==> src/rtl/sram_march_tester.sv <==
// SRAM test sequencer: March C-, write sweep and read sweep over an external
// single-port macro, with on-the-fly read checking one cycle after each read.
module sram_march_tester #(
  parameter int DATA_WIDTH  = 4,
  parameter int ADDR_WIDTH  = 6,
  parameter int WMASK_WIDTH = 2,
  parameter int ERR_WIDTH   = 16
) (
  input  logic                   clock,
  input  logic                   reset,
  input  logic                   start,
  input  logic [1:0]             mode,
  input  logic [DATA_WIDTH-1:0]  pattern,
  input  logic [WMASK_WIDTH-1:0] wmask_cfg,
  output logic                   busy,
  output logic                   done,
  output logic                   pass,
  output logic [ERR_WIDTH-1:0]   error_count,
  output logic [ADDR_WIDTH-1:0]  first_fail_addr,
  output logic                   mem_we,
  output logic [WMASK_WIDTH-1:0] mem_wmask,
  output logic [ADDR_WIDTH-1:0]  mem_addr,
  output logic [DATA_WIDTH-1:0]  mem_din,
  input  logic [DATA_WIDTH-1:0]  mem_dout
);

  typedef enum logic [1:0] {S_IDLE, S_RUN, S_FLUSH, S_DONE} state_e;
  typedef enum logic [1:0] {M_MARCH, M_WSWEEP, M_RSWEEP} mode_e;

  localparam logic [ADDR_WIDTH-1:0] ADDR_MAX = '1;
  localparam logic [ADDR_WIDTH-1:0] ADDR_ONE = ADDR_WIDTH'(1);
  localparam logic [ERR_WIDTH-1:0]  ERR_ONE  = ERR_WIDTH'(1);

  state_e                 state_q;
  mode_e                  mode_q;
  logic [DATA_WIDTH-1:0]  pat_q;
  logic [WMASK_WIDTH-1:0] wmcfg_q;
  logic [2:0]             elem_q;
  logic [ADDR_WIDTH-1:0]  addr_q;
  logic                   wph_q;
  logic                   busy_q, done_q, pass_q;
  logic [ERR_WIDTH-1:0]   err_q, err_d;
  logic [ADDR_WIDTH-1:0]  ffa_q, ffa_d;
  logic                   mem_we_q;
  logic [WMASK_WIDTH-1:0] mem_wmask_q;
  logic [ADDR_WIDTH-1:0]  mem_addr_q;
  logic [DATA_WIDTH-1:0]  mem_din_q;
  logic                   op_rd_q;
  logic [DATA_WIDTH-1:0]  op_exp_q;
  logic                   chk_vld_q;
  logic [DATA_WIDTH-1:0]  chk_exp_q;
  logic [ADDR_WIDTH-1:0]  chk_addr_q;

  logic                   accept, last_op, asc, at_term, mismatch;
  mode_e                  sel_mode;
  logic [DATA_WIDTH-1:0]  sel_pat, d0, d1, sweep_word;
  logic [WMASK_WIDTH-1:0] sel_wm;
  logic [2:0]             adv_elem, nxt_elem;
  logic [ADDR_WIDTH-1:0]  adv_addr, nxt_addr;
  logic                   adv_wph, nxt_wph;
  logic                   gen_we, gen_rd;
  logic [WMASK_WIDTH-1:0] gen_wmask;
  logic [DATA_WIDTH-1:0]  gen_din, gen_exp;

  assign accept = start && (state_q == S_IDLE || state_q == S_DONE);

  // The cursor (elem/addr/wph) names the operation currently on the bus;
  // this block finds the operation that follows it.
  always_comb begin
    adv_elem = elem_q;
    adv_addr = addr_q;
    adv_wph  = wph_q;
    last_op  = 1'b0;
    asc      = !(elem_q == 3'd3 || elem_q == 3'd4);
    at_term  = asc ? (addr_q == ADDR_MAX) : (addr_q == '0);
    if (mode_q == M_MARCH) begin
      if (elem_q != 3'd0 && elem_q != 3'd5 && !wph_q) begin
        adv_wph = 1'b1;
      end else if (at_term) begin
        if (elem_q == 3'd5) begin
          last_op = 1'b1;
        end else begin
          adv_elem = elem_q + 3'd1;
          adv_wph  = 1'b0;
          adv_addr = (adv_elem == 3'd3 || adv_elem == 3'd4) ? ADDR_MAX : '0;
        end
      end else begin
        adv_addr = asc ? addr_q + ADDR_ONE : addr_q - ADDR_ONE;
        adv_wph  = (elem_q == 3'd0);
      end
    end else begin
      last_op  = (addr_q == ADDR_MAX);
      adv_addr = addr_q + ADDR_ONE;
    end
  end

  // On accept the first operation is built from the live inputs, since the
  // configuration registers are only loaded at that same edge.
  always_comb begin
    case (mode)
      2'd1:    sel_mode = M_WSWEEP;
      2'd2:    sel_mode = M_RSWEEP;
      default: sel_mode = M_MARCH;
    endcase
    if (!accept) sel_mode = mode_q;
    sel_pat = accept ? pattern : pat_q;
    sel_wm  = accept ? wmask_cfg : wmcfg_q;
    if (accept) begin
      nxt_elem = 3'd0;
      nxt_addr = '0;
      nxt_wph  = (sel_mode != M_RSWEEP);
    end else begin
      nxt_elem = adv_elem;
      nxt_addr = adv_addr;
      nxt_wph  = adv_wph;
    end
    d0         = sel_pat;
    d1         = ~sel_pat;
    sweep_word = nxt_addr[0] ? d1 : d0;
    gen_we     = 1'b0;
    gen_rd     = 1'b0;
    gen_wmask  = '0;
    gen_din    = '0;
    gen_exp    = '0;
    case (sel_mode)
      M_MARCH: begin
        gen_wmask = '1;
        if (nxt_wph) begin
          gen_we  = 1'b1;
          gen_din = nxt_elem[0] ? d1 : d0;
        end else begin
          gen_rd  = 1'b1;
          gen_exp = nxt_elem[0] ? d0 : d1;
        end
      end
      M_WSWEEP: begin
        gen_we    = 1'b1;
        gen_wmask = sel_wm;
        gen_din   = sweep_word;
      end
      default: begin
        gen_rd  = 1'b1;
        gen_exp = sweep_word;
      end
    endcase
  end

  always_comb begin
    mismatch = chk_vld_q && (mem_dout != chk_exp_q);
    err_d    = err_q;
    ffa_d    = ffa_q;
    if (mismatch) begin
      if (err_q == '0) ffa_d = chk_addr_q;
      if (err_q != '1) err_d = err_q + ERR_ONE;
    end
  end

  always_ff @(posedge clock) begin
    if (reset) begin
      state_q     <= S_IDLE;
      mode_q      <= M_MARCH;
      pat_q       <= '0;
      wmcfg_q     <= '0;
      elem_q      <= '0;
      addr_q      <= '0;
      wph_q       <= 1'b0;
      busy_q      <= 1'b0;
      done_q      <= 1'b0;
      pass_q      <= 1'b0;
      err_q       <= '0;
      ffa_q       <= '0;
      mem_we_q    <= 1'b0;
      mem_wmask_q <= '0;
      mem_addr_q  <= '0;
      mem_din_q   <= '0;
      op_rd_q     <= 1'b0;
      op_exp_q    <= '0;
      chk_vld_q   <= 1'b0;
      chk_exp_q   <= '0;
      chk_addr_q  <= '0;
    end else begin
      err_q      <= err_d;
      ffa_q      <= ffa_d;
      chk_vld_q  <= op_rd_q;
      chk_exp_q  <= op_exp_q;
      chk_addr_q <= mem_addr_q;
      case (state_q)
        S_IDLE, S_DONE: begin
          if (accept) begin
            state_q     <= S_RUN;
            mode_q      <= sel_mode;
            pat_q       <= pattern;
            wmcfg_q     <= wmask_cfg;
            busy_q      <= 1'b1;
            done_q      <= 1'b0;
            pass_q      <= 1'b0;
            err_q       <= '0;
            ffa_q       <= '0;
            elem_q      <= nxt_elem;
            addr_q      <= nxt_addr;
            wph_q       <= nxt_wph;
            mem_we_q    <= gen_we;
            mem_wmask_q <= gen_wmask;
            mem_addr_q  <= nxt_addr;
            mem_din_q   <= gen_din;
            op_rd_q     <= gen_rd;
            op_exp_q    <= gen_exp;
          end
        end
        S_RUN: begin
          if (last_op) begin
            state_q     <= S_FLUSH;
            mem_we_q    <= 1'b0;
            mem_wmask_q <= '0;
            mem_addr_q  <= '0;
            mem_din_q   <= '0;
            op_rd_q     <= 1'b0;
            op_exp_q    <= '0;
          end else begin
            elem_q      <= nxt_elem;
            addr_q      <= nxt_addr;
            wph_q       <= nxt_wph;
            mem_we_q    <= gen_we;
            mem_wmask_q <= gen_wmask;
            mem_addr_q  <= nxt_addr;
            mem_din_q   <= gen_din;
            op_rd_q     <= gen_rd;
            op_exp_q    <= gen_exp;
          end
        end
        default: begin
          state_q <= S_DONE;
          busy_q  <= 1'b0;
          done_q  <= 1'b1;
          pass_q  <= (err_d == '0);
        end
      endcase
    end
  end

  assign busy            = busy_q;
  assign done            = done_q;
  assign pass            = pass_q;
  assign error_count     = err_q;
  assign first_fail_addr = ffa_q;
  assign mem_we          = mem_we_q;
  assign mem_wmask       = mem_wmask_q;
  assign mem_addr        = mem_addr_q;
  assign mem_din         = mem_din_q;

endmodule

==> config.mk <==
export PLATFORM = asap7
export DESIGN_NAME = sram_march_tester
export DESIGN_NICKNAME = d
export VERILOG_FILES = /design/src/rtl/sram_march_tester.sv
export SDC_FILE = /design/constraint.sdc
export NUM_CORES = 1
export LEC_CHECK = 0
export ABC_AREA = 0
export BUFFER_PORTS_ARGS = -buffer_cell BUFx2_ASAP7_75t_R
export CAP_MARGIN = 30
export CELL_PAD_IN_SITES_DETAIL_PLACEMENT = 1
export CELL_PAD_IN_SITES_GLOBAL_PLACEMENT = 2
export CORE_MARGIN = 1.5
export CORE_UTILIZATION = 35
export CORNER = BC
export DETAILED_ROUTE_END_ITERATION = 10
export GPL_TIMING_DRIVEN = 0
export HOLD_SLACK_MARGIN = 5.0
export PLACE_DENSITY_LB_ADDON = 0.1
export REMOVE_ABC_BUFFERS = 1
export SLEW_MARGIN = 10
export SYNTH_ARGS = -nofsm -noshare
export SYNTH_HDL_FRONTEND = slang
export SYNTH_SLANG_ARGS = --single-unit
==> constraint.sdc <==
# times in ps, capacitances in fF
create_clock -name clock -period 270 [get_ports clock]
set_clock_uncertainty 10 [all_clocks]
set_input_delay 27 -clock clock [delete_from_list [all_inputs] [get_ports clock]]
set_output_delay 27 -clock clock [all_outputs]
set_load 1 [all_outputs]
==> Yosys cells after proc, flatten, opt, wreduce, memory -nomap -nowiden <==
Index checks and enable logic that the tools add are counted.
Widths: inputs -> output; s select.
{ "totals": {"register_bits": 74, "inputBits": 15, "output_inout_bits": 38, "wordCells": 148} }
{ "op_classes": {"n_addsub": 4, "eq_ne": 18, "n_mux": 80, "bitwise_logic": 2, "n_reduce_logical": 23} }
{ "ops": {"columns": ["op", "n"], "rows": [
  ["$mux 6", 14],
  ["$mux 16", 4],
  ["$mux 4", 10],
  ["$logic_not 16->1", 2],
  ["$pmux 4 s2", 4],
  ["$pmux 6 s2", 2],
  ["$mux 3", 7],
  ["$mux 1", 20],
  ["$add 16x1->16 const B", 1],
  ["$ne 16x16->1 const B", 1],
  ["$pmux 1 s2", 8],
  ["$pmux 2 s2", 4],
  ["$mux 2", 6],
  ["$eq 3x3->1 const B", 3],
  ["$ne 2x2->1 const B", 4],
  ["$reduce_and 2->1", 4],
  ["$add 6x1->6 const B", 1],
  ["$eq 2x1->1 const B", 3],
  ["$eq 3x2->1 const B", 2],
  ["$eq 6x6->1 const B", 1],
  ["$logic_not 2->1", 3],
  ["$logic_not 6->1", 1],
  ["$pmux 3 s2", 1],
  ["$sub 6x1->6 const B", 1],
  ["other kinds (14)", 20]
]} }

==> Logic depth before layout (Yosys ltp) <==
Gate-level depths: netlist of the first run.
{ "logic_depth": {"depth_word": 13, "mapped_depth": 11, "ltp_nobuf": 8} }

==> Worst setup path before layout of the first run <==
No wires, ideal clock.
{ "synth_timing": {"path_kind": "register -> register", "start": "reg addr_q[3]", "end": "reg op_exp_q[0]", "setup_ps": 15.4, "arrival_time_ps": 266.4, "required_ps": 244.6, "path_slack_ps": -21.8, "stages_incl_launch_ff": 10, "path_buffers": 1, "synth_period_minus_slack_ps": 291.8, "path_cell_list": "DFFHQNx1 BUFx6f OR5x1 OR2x6 OR3x2 AO21x2 AO221x2 OR4x1 OA21x2 NAND2x2"} }
{ "synth_via": {"elab_chain_cells": 11, "elab_cells_between_ends": 25, "cone_classes": "1 x eq/ne; 23 x mux; 1 x reduce/logical"} }
{ "synth_lines": {"columns": ["item", "line_no", "text"], "rows": [
  ["from (decl)", "39", "logic [ADDR_WIDTH-1:0] addr_q;"],
  ["from (signal assigned)", "200", "addr_q <= nxt_addr;"],
  ["from (signal assigned)", "221", "addr_q <= nxt_addr;"],
  ["$eq 6x6->1 / $logic_not 6->1 (equally long branches)", "75, 92", null],
  ["$mux 1", "75", "at_term = asc ? (addr_q == ADDR_MAX) : (addr_q == '0);"],
  ["$mux 3", "79", "end else if (at_term) begin"],
  ["$mux 3", "77", "if (elem_q != 3'd0 && elem_q != 3'd5 && !wph_q) begin"],
  ["$mux 3", "76", "if (mode_q == M_MARCH) begin"],
  ["$mux 3", "108", "if (accept) begin"],
  ["$mux 4", "133", "gen_exp = nxt_elem[0] ? d0 : d1;"],
  ["$mux 4", "128", "if (nxt_wph) begin"],
  ["$pmux 4 s2", "125", "case (sel_mode)"],
  ["$mux 4, on equally long branches", "211, 189", null],
  ["$pmux 4 s2 (*)", "187", "case (state_q)"],
  ["to (signal assigned)", "207", "op_exp_q <= gen_exp;"],
  ["to (signal assigned)", "228", "op_exp_q <= gen_exp;"],
  ["to (decl)", "49", "logic [DATA_WIDTH-1:0] op_exp_q;"]
]} }
Mark *: on every way between the ends. The rest lies on a longest branch, timed or not. The select of a mux whose other input is x is not followed.
A chain may end at the register's enable or synchronous reset.

==> Final worst setup path of the first run <==
{ "layout_timing": {"start": "reg addr_q[4]", "end": "reg op_exp_q[1]"} }
Same word-level chain as after synthesis.

==> flow_metrics.env, run 1 <==
export IMPL_grtUsageTotal=0.0660
export IMPL_yosysWarnings=1
export IMPL_tightest_slew_ps=140
export IMPL_status="finished, violations left"
export IMPL_dp_hpwl_um=1030
export IMPL_synth_flop_cell="DFFHQNx1"
export IMPL_utilization=0.418
export IMPL_core_area_um2=171
export IMPL_async_flop_share=0
export IMPL_grt_max_degree=29
export IMPL_tns_ps=-27.0
export IMPL_area_growth_pct=16.7
export IMPL_dr_pass1_iters=4
export IMPL_numClockSinks=74
export IMPL_timing_fmax_mhz=3580
export IMPL_numPortBuffers=52
export IMPL_h_tree_depth=3
export IMPL_wire_per_inst_um=2.11
export IMPL_hold_class="primary input to flip-flop"
export IMPL_cts_tree="built"
export IMPL_drc_errors=0
export IMPL_relSlewSlack=0.563
export IMPL_drive_above_1_share=0.399
export IMPL_num_antenna_cells=0
export IMPL_fin_ws_ps=-8.96
export IMPL_grt_pass1_vias=4423
export IMPL_clock_path_buffers=2
export IMPL_hold_viol_final=0
export IMPL_dr_total_vias=4496
export IMPL_drt_iter0_markers=88
export IMPL_rows=48
export IMPL_crit_end="op_exp_q[1]$_SDFFE_PP0P_"
export IMPL_drv_cap=0
export IMPL_ys_seq_area_frac=0.353
export IMPL_rsz0062_at_grt="true"
export IMPL_leakage_nw=49.5
export IMPL_ys_types=41
export IMPL_via_per_inst=6.73
export IMPL_initial_core_util=0.358
export IMPL_r2r_cells=8
export IMPL_start_kind="flip-flop"
export IMPL_io_pins=53
export IMPL_cp_arrival_ps=309
export IMPL_vdd_drop_max_v=0.00330
export IMPL_p_per_area_nw_per_um2=13500
export IMPL_netlist_instances=494
export IMPL_nNetsFinal=582
export IMPL_r2r_start="addr_q[4]$_SDFFE_PP0P_"
export IMPL_violations="setup timing"
export IMPL_grt_pass1_wl_um=2230
export IMPL_drtAntennaViolNets=0
export IMPL_synth_seq_cells=74
export IMPL_cp_max_fo=5
export IMPL_worstPathRequired_ps=300
export IMPL_rr_endpoint="op_exp_q[1]$_SDFFE_PP0P_"
export IMPL_regToRegSetupSlack_ps=-9
export IMPL_root_buffer="BUFx4"
export IMPL_die_y_um=16.2
export IMPL_gr_total_overflow=0
export IMPL_drv_slew=0
export IMPL_dieArea_um2=263
export IMPL_cts_inserted_buffers=9
export IMPL_globalplace_congestion=0.542
export IMPL_fin_crit_sh=1.03
export IMPL_clkTransAtPathRegs_ps=18
export IMPL_wl_um=1410
export IMPL_crit_type="flip-flop to flip-flop"
export IMPL_die_w_um=16.2
export IMPL_clk_latency_ps=48
export IMPL_critPathLaunch="addr_q[4]$_SDFFE_PP0P_"
export IMPL_critPathCaptureType="flip-flop"
export IMPL_fin_crit_ps=279
export IMPL_setup_viol=5
export IMPL_avgSynthCellArea_um2=0.124
export IMPL_netlist_area_um2=61.1
state kept, by name, indices dropped and copies added, names as in the netlist, 2 cells and up:
register	count
error_count	16
addr_q	6
chk_addr_q	6
first_fail_addr	6
mem_addr	6
chk_exp_q	4
mem_din	4
op_exp_q	4
pat_q	4
elem_q	3
mem_wmask	2
mode_q	2
state_q	2
wmcfg_q	2
worst min-delay path by stage:
stage                             start  slack (ps)                       to  cells after the start
6_report                        mode[0]           8   mode_q[1]$_SDFFE_PP0P_                      4
5_1_grt                         mode[0]           8   mode_q[1]$_SDFFE_PP0P_                      4
4_1_cts                         mode[0]           7   mode_q[1]$_SDFFE_PP0P_                      4
3_5_place_dp   op_exp_q[3]$_SDFFE_PP0P_          25  chk_exp_q[3]$_SDFF_PP0_                      1
3_3_place_gp   op_exp_q[3]$_SDFFE_PP0P_          25  chk_exp_q[3]$_SDFF_PP0_                      1
2_1_floorplan                     reset          12  state_q[1]$_SDFFE_PP0P_                      1
kinds of logic after synthesis:
group           share of synthesized area
flops                               0.353
compound gates                      0.211
simple gates                        0.289
fa+ha+maj                         0.00429
xor+xnor                           0.0630
buf+inv                            0.0797
layout by cell type, fill, tap and decap left out, types with 2 or more instances in the layout:
cell type / instances
AO221x2: 3
BUFx24: 2
AND2x2: 26
OAI21x1: 14
BUFx6f: 2
OA211x2: 12
AOI21x1: 6
OR4x1: 11
XOR2x2: 6
NOR3x1: 3
OA21x2: 25
DFFHQNx1: 65
OR2x2: 5
NAND2x1: 25
OR3x2: 4
INVx3: 3
MAJx2: 2
OAI22x1: 4
OR5x1: 3
DFFHQNx2: 9
OR3x1: 22
NAND2x2: 3
AO221x1: 2
BUFx4: 9
AO21x1: 32
AND5x1: 3
XNOR2x2: 18
AND3x1: 24
AND4x1: 10
AO32x1: 12
AND3x2: 2
BUFx2: 62
BUFx3: 24
NAND3x1: 2
NOR2x1: 43
INVx1: 61
AO21x2: 2
where the power goes:
group	switching (mW)	internal (mW)	leakage, nW
combinational	0.0844	0.0839	35.1
clock	0.161	0.192	1.89
sequential	0.00980	0.434	12.5
total	0.256	0.710	49.5
synth_stat cells (2+ instances only):
| library cell | n | area (µm²) |
|---|---|---|
| OA21x2 | 25 | 2.55 |
| OAI21x1 | 14 | 1.63 |
| AO32x1 | 12 | 1.40 |
| INVx1 | 62 | 2.71 |
| AO221x1 | 2 | 0.292 |
| AO21x1 | 33 | 2.89 |
| AOI21x1 | 6 | 0.700 |
| NOR2x1 | 43 | 3.76 |
| XOR2x2 | 6 | 0.962 |
| BUFx6f | 2 | 0.292 |
| AO221x2 | 3 | 0.481 |
| AND2x2 | 26 | 2.27 |
| DFFHQNx1 | 74 | 21.6 |
| AND3x1 | 27 | 2.36 |
| MAJx2 | 2 | 0.262 |
| OR5x1 | 3 | 0.350 |
| OAI22x1 | 4 | 0.583 |
| NAND2x1 | 25 | 2.19 |
| NAND2x2 | 2 | 0.292 |
| NOR3x1 | 3 | 0.481 |
| NAND3x1 | 2 | 0.321 |
| OA211x2 | 12 | 1.40 |
| XNOR2x2 | 18 | 2.89 |
| OR2x2 | 5 | 0.437 |
| OR3x1 | 25 | 2.19 |
| AND5x1 | 3 | 0.350 |
| BUFx2 | 18 | 1.31 |
| AND4x1 | 10 | 1.02 |
| OR4x1 | 11 | 1.12 |
| BUFx3 | 5 | 0.437 |
layout make-up:
cell class              instances  area [µm²]
repair buffers                 87        6.84
multi-input cells             333        35.0
flip-flops and latches         74        21.7
clock inverters                 4       0.335
inverters                      62        2.73
well taps                      96        2.80
fillers                      1123        99.5
clock buffers                  12        1.87
per-layer routing:
layer | GRT usage | up-vias | wire (µm)
M7 | 0 | - | 0
M6 | 0 | 0 | 0
M5 | 0.0131 | 0 | 23
M4 | 0.0237 | 28 | 78
M3 | 0.131 | 150 | 676
M2 | 0.152 | 2476 | 632
M1 | - | 1842 | -
metrics by stage:
| step | total power [mW] | worst slack, ps | hold slack [ps] | std cells | area, µm² |
|---|---|---|---|---|---|
| 3_5_place_dp | 0.615 | -56.2 | 25.3 | 616 | 65.6 |
| 6_report | 0.965 | -8.96 | 8.27 | 668 | 71.3 |
| 3_3_place_gp | 0.614 | -54.3 | 25.5 | 616 | 65.6 |
| 4_1_cts | 0.968 | -15.7 | 6.57 | 660 | 70.3 |
| 2_1_floorplan | 0.581 | -31.9 | 11.7 | 468 | 59.0 |
| 5_1_grt | 0.993 | -14.3 | 7.52 | 668 | 71.3 |
timing repair:
action,CTS,global route
setup endpoints to repair,24,10
hold endpoints to repair,8,0
resized for setup,13,9
hold buffers,9,0
setup buffers,18,8
gates cloned,1,0
pin swaps,10,6
worst max-delay path, stage by stage (launching register included):
cell	delay (ps)
DFFHQNx2	51
OR5x1	36
OR2x6	21
OR3x2	28
AO21x2	23
AO221x2	31
OR4x1	38
OA21x2	23
NAND2x2	7
Note: power is estimated with default switching activity, not from simulation.
==> inputs of run 2 (changes only) <==
--- a/config.mk
+++ b/config.mk
@@ -17,6 +17,7 @@
 export GPL_TIMING_DRIVEN = 0
 export HOLD_SLACK_MARGIN = 5.0
 export PLACE_DENSITY_LB_ADDON = 0.1
+export RECOVER_POWER = 100
 export REMOVE_ABC_BUFFERS = 1
 export SLEW_MARGIN = 10
 export SYNTH_ARGS = -nofsm -noshare
==> run 2 against run 1 <==
Compared with the run above: the run still ends with setup timing unresolved; power about the same; via count unchanged; utilization about the same; wire length unchanged; cell count unchanged; global-route usage unchanged; sequential cell count unchanged; final area about the same; setup slack unchanged; register-to-register slack about the same; sequential power about the same.
==> flow_metrics.env, run 2 (same netlist as run 1, synthesis figures left out) <==
export IMPL_numPortBuffers=52
export IMPL_hold_viol_final=0
export IMPL_drv_cap=0
export IMPL_n_fill_cell=1125
export IMPL_dp_hpwl_um=1030
export IMPL_num_antenna_cells=0
export IMPL_wl_m4_um=78
export IMPL_wl_m3_um=676
export IMPL_leakage_nw=49.3
export IMPL_drive_above_1_share=0.399
export IMPL_r2r_start="addr_q[4]$_SDFFE_PP0P_"
export IMPL_dr_pass1_iters=4
export IMPL_drc_errors=0
export IMPL_cts_inserted_buffers=9
export IMPL_globalplace_congestion=0.542
export IMPL_timing_fmax_mhz=3580
export IMPL_p_per_area_nw_per_um2=13500
export IMPL_power_total_uw=965
export IMPL_rsz0062_at_grt="true"
export IMPL_die_y_um=16.2
export IMPL_initial_core_util=0.358
export IMPL_wire_per_inst_um=2.11
export IMPL_grt_max_degree=29
export IMPL_crit_family="simple AND/OR/NAND/NOR gates"
export IMPL_tightest_slew_ps=140
export IMPL_slowest_delay_ps=51
export IMPL_rr_endpoint="op_exp_q[1]$_SDFFE_PP0P_"
export IMPL_place_area_um2=65.6
export IMPL_regToRegSetupSlack_ps=-9
export IMPL_clk_latency_ps=48
export IMPL_clock_path_buffers=2
export IMPL_setup_viol=5
export IMPL_cp_num_buf_inv=0
export IMPL_hold_class="primary input to flip-flop"
export IMPL_holdPathStages=4
export IMPL_dieArea_um2=263
export IMPL_violations="setup timing"
export IMPL_cpMaxStageDelayCell="DFFHQNx2"
export IMPL_vdd_drop_max_v=0.00330
export IMPL_core_area_um2=171
export IMPL_cp_max_fo=5
export IMPL_m2Wirelength_um=632
export IMPL_io_pins=53
export IMPL_cp_cell_sequence="OR5x1 > OR2x6 > OR3x2 > AO21x2 > AO221x2 > OR4x1 > OA21x2 > NAND2x2"
export IMPL_status="finished, violations left"
export IMPL_grt_pass1_wl_um=2230
export IMPL_grt_pass1_vias=4423
export IMPL_nNetsFinal=582
export IMPL_start_kind="flip-flop"
export IMPL_tns_ps=-27.0
export IMPL_cts_tree="built"
export IMPL_worstPathRequired_ps=300
export IMPL_drv_slew=0
export IMPL_rows=48
export IMPL_clkTransAtPathRegs_ps=18
export IMPL_wl_um=1410
export IMPL_min_from="mode[0]"
export IMPL_h_tree_depth=3
export IMPL_cp_arrival_ps=309
export IMPL_mostFrequentLayoutCells="DFFHQNx1, BUFx2, INVx1"
export IMPL_numClockSinks=74
export IMPL_fin_crit_ps=279
export IMPL_grtUsageTotal=0.0660
export IMPL_root_buffer="BUFx4"
export IMPL_gr_total_overflow=0
export IMPL_crit_type="flip-flop to flip-flop"
export IMPL_utilization=0.417
export IMPL_relSlewSlack=0.563
export IMPL_fin_ws_ps=-8.96
export IMPL_dr_total_vias=4496
export IMPL_holdPathEnd="mode_q[1]$_SDFFE_PP0P_"
export IMPL_drtAntennaViolNets=0
export IMPL_largest_reg_flops=16
export IMPL_via_per_inst=6.73
export IMPL_area_growth_pct=16.6
export IMPL_r2r_cells=8
export IMPL_drt_iter0_markers=88
export IMPL_design_area_um2=71.3
export IMPL_fin_crit_sh=1.03
export IMPL_critPathCaptureType="flip-flop"
export IMPL_die_w_um=16.2
## run 2: cell type report
type	instances	area, µm²	area share
timing repair buffer	87	6.79	0.0954
tap	96	2.80	0.0393
clock inverter	4	0.335	0.00471
clock buffer	12	1.87	0.0262
sequential	74	21.7	0.305
inverter	62	2.73	0.0383
multi-input combinational	333	35.0	0.492
## run 2: stage by stage
stage / setup slack (ps) / hold WS [ps] / instances
CTS: -15.7 / 6.57 / 660
global placement: -54.3 / 25.5 / 616
finish: -8.96 / 8.27 / 668
detailed placement: -56.2 / 25.3 / 616
global route: -14.3 / 7.52 / 668
floorplan: -31.9 / 11.7 / 468
## run 2: worst max path at each step
stage                                           to                     from  slack (ps)  cells past startpoint
after floorplan           op_exp_q[0]$_SDFFE_PP0P_   addr_q[3]$_SDFFE_PP0P_         -32                      8
after global placement     mem_din[3]$_SDFFE_PP0P_   addr_q[3]$_SDFFE_PP0P_         -54                      8
after detailed placement   mem_din[1]$_SDFFE_PP0P_  state_q[0]$_SDFFE_PP0P_         -56                      8
after CTS                 op_exp_q[1]$_SDFFE_PP0P_   addr_q[4]$_SDFFE_PP0P_         -16                      8
after global routing      op_exp_q[1]$_SDFFE_PP0P_   addr_q[4]$_SDFFE_PP0P_         -14                      8
final                     op_exp_q[1]$_SDFFE_PP0P_   addr_q[4]$_SDFFE_PP0P_          -9                      8
## run 2: timing repair
action                                  in CTS  in global routing
hold buffers                                 9                  0
resized for setup                           13                  9
hold endpoints to repair                     8                  0
cloned                                       1                  0
endpoints found under the setup margin      24                 10
setup buffers                               18                  8
pin swaps                                   10                  6
## run 2: metal layers
layer | track usage | share of wire | vias up
M4 | 0.0237 | 0.055 | 28
M5 | 0.0131 | 0.016 | 0
M7 | 0 | 0 | -
M2 | 0.152 | 0.45 | 2476
M1 | - | - | 1842
M3 | 0.131 | 0.48 | 150
M6 | 0 | 0 | 0
## run 2: worst min-delay path, stage by stage
cell	delay, ps
BUFx2	11
OR3x1	14
OAI21x1	11
AND2x2	16
## run 2: power by group
| group | total [mW] | internal (mW) | switching (mW) |
|---|---|---|---|
| clock | 0.353 | 0.192 | 0.161 |
| sequential | 0.444 | 0.434 | 0.00979 |
| combinational | 0.168 | 0.0839 | 0.0844 |
| total | 0.965 | 0.710 | 0.256 |
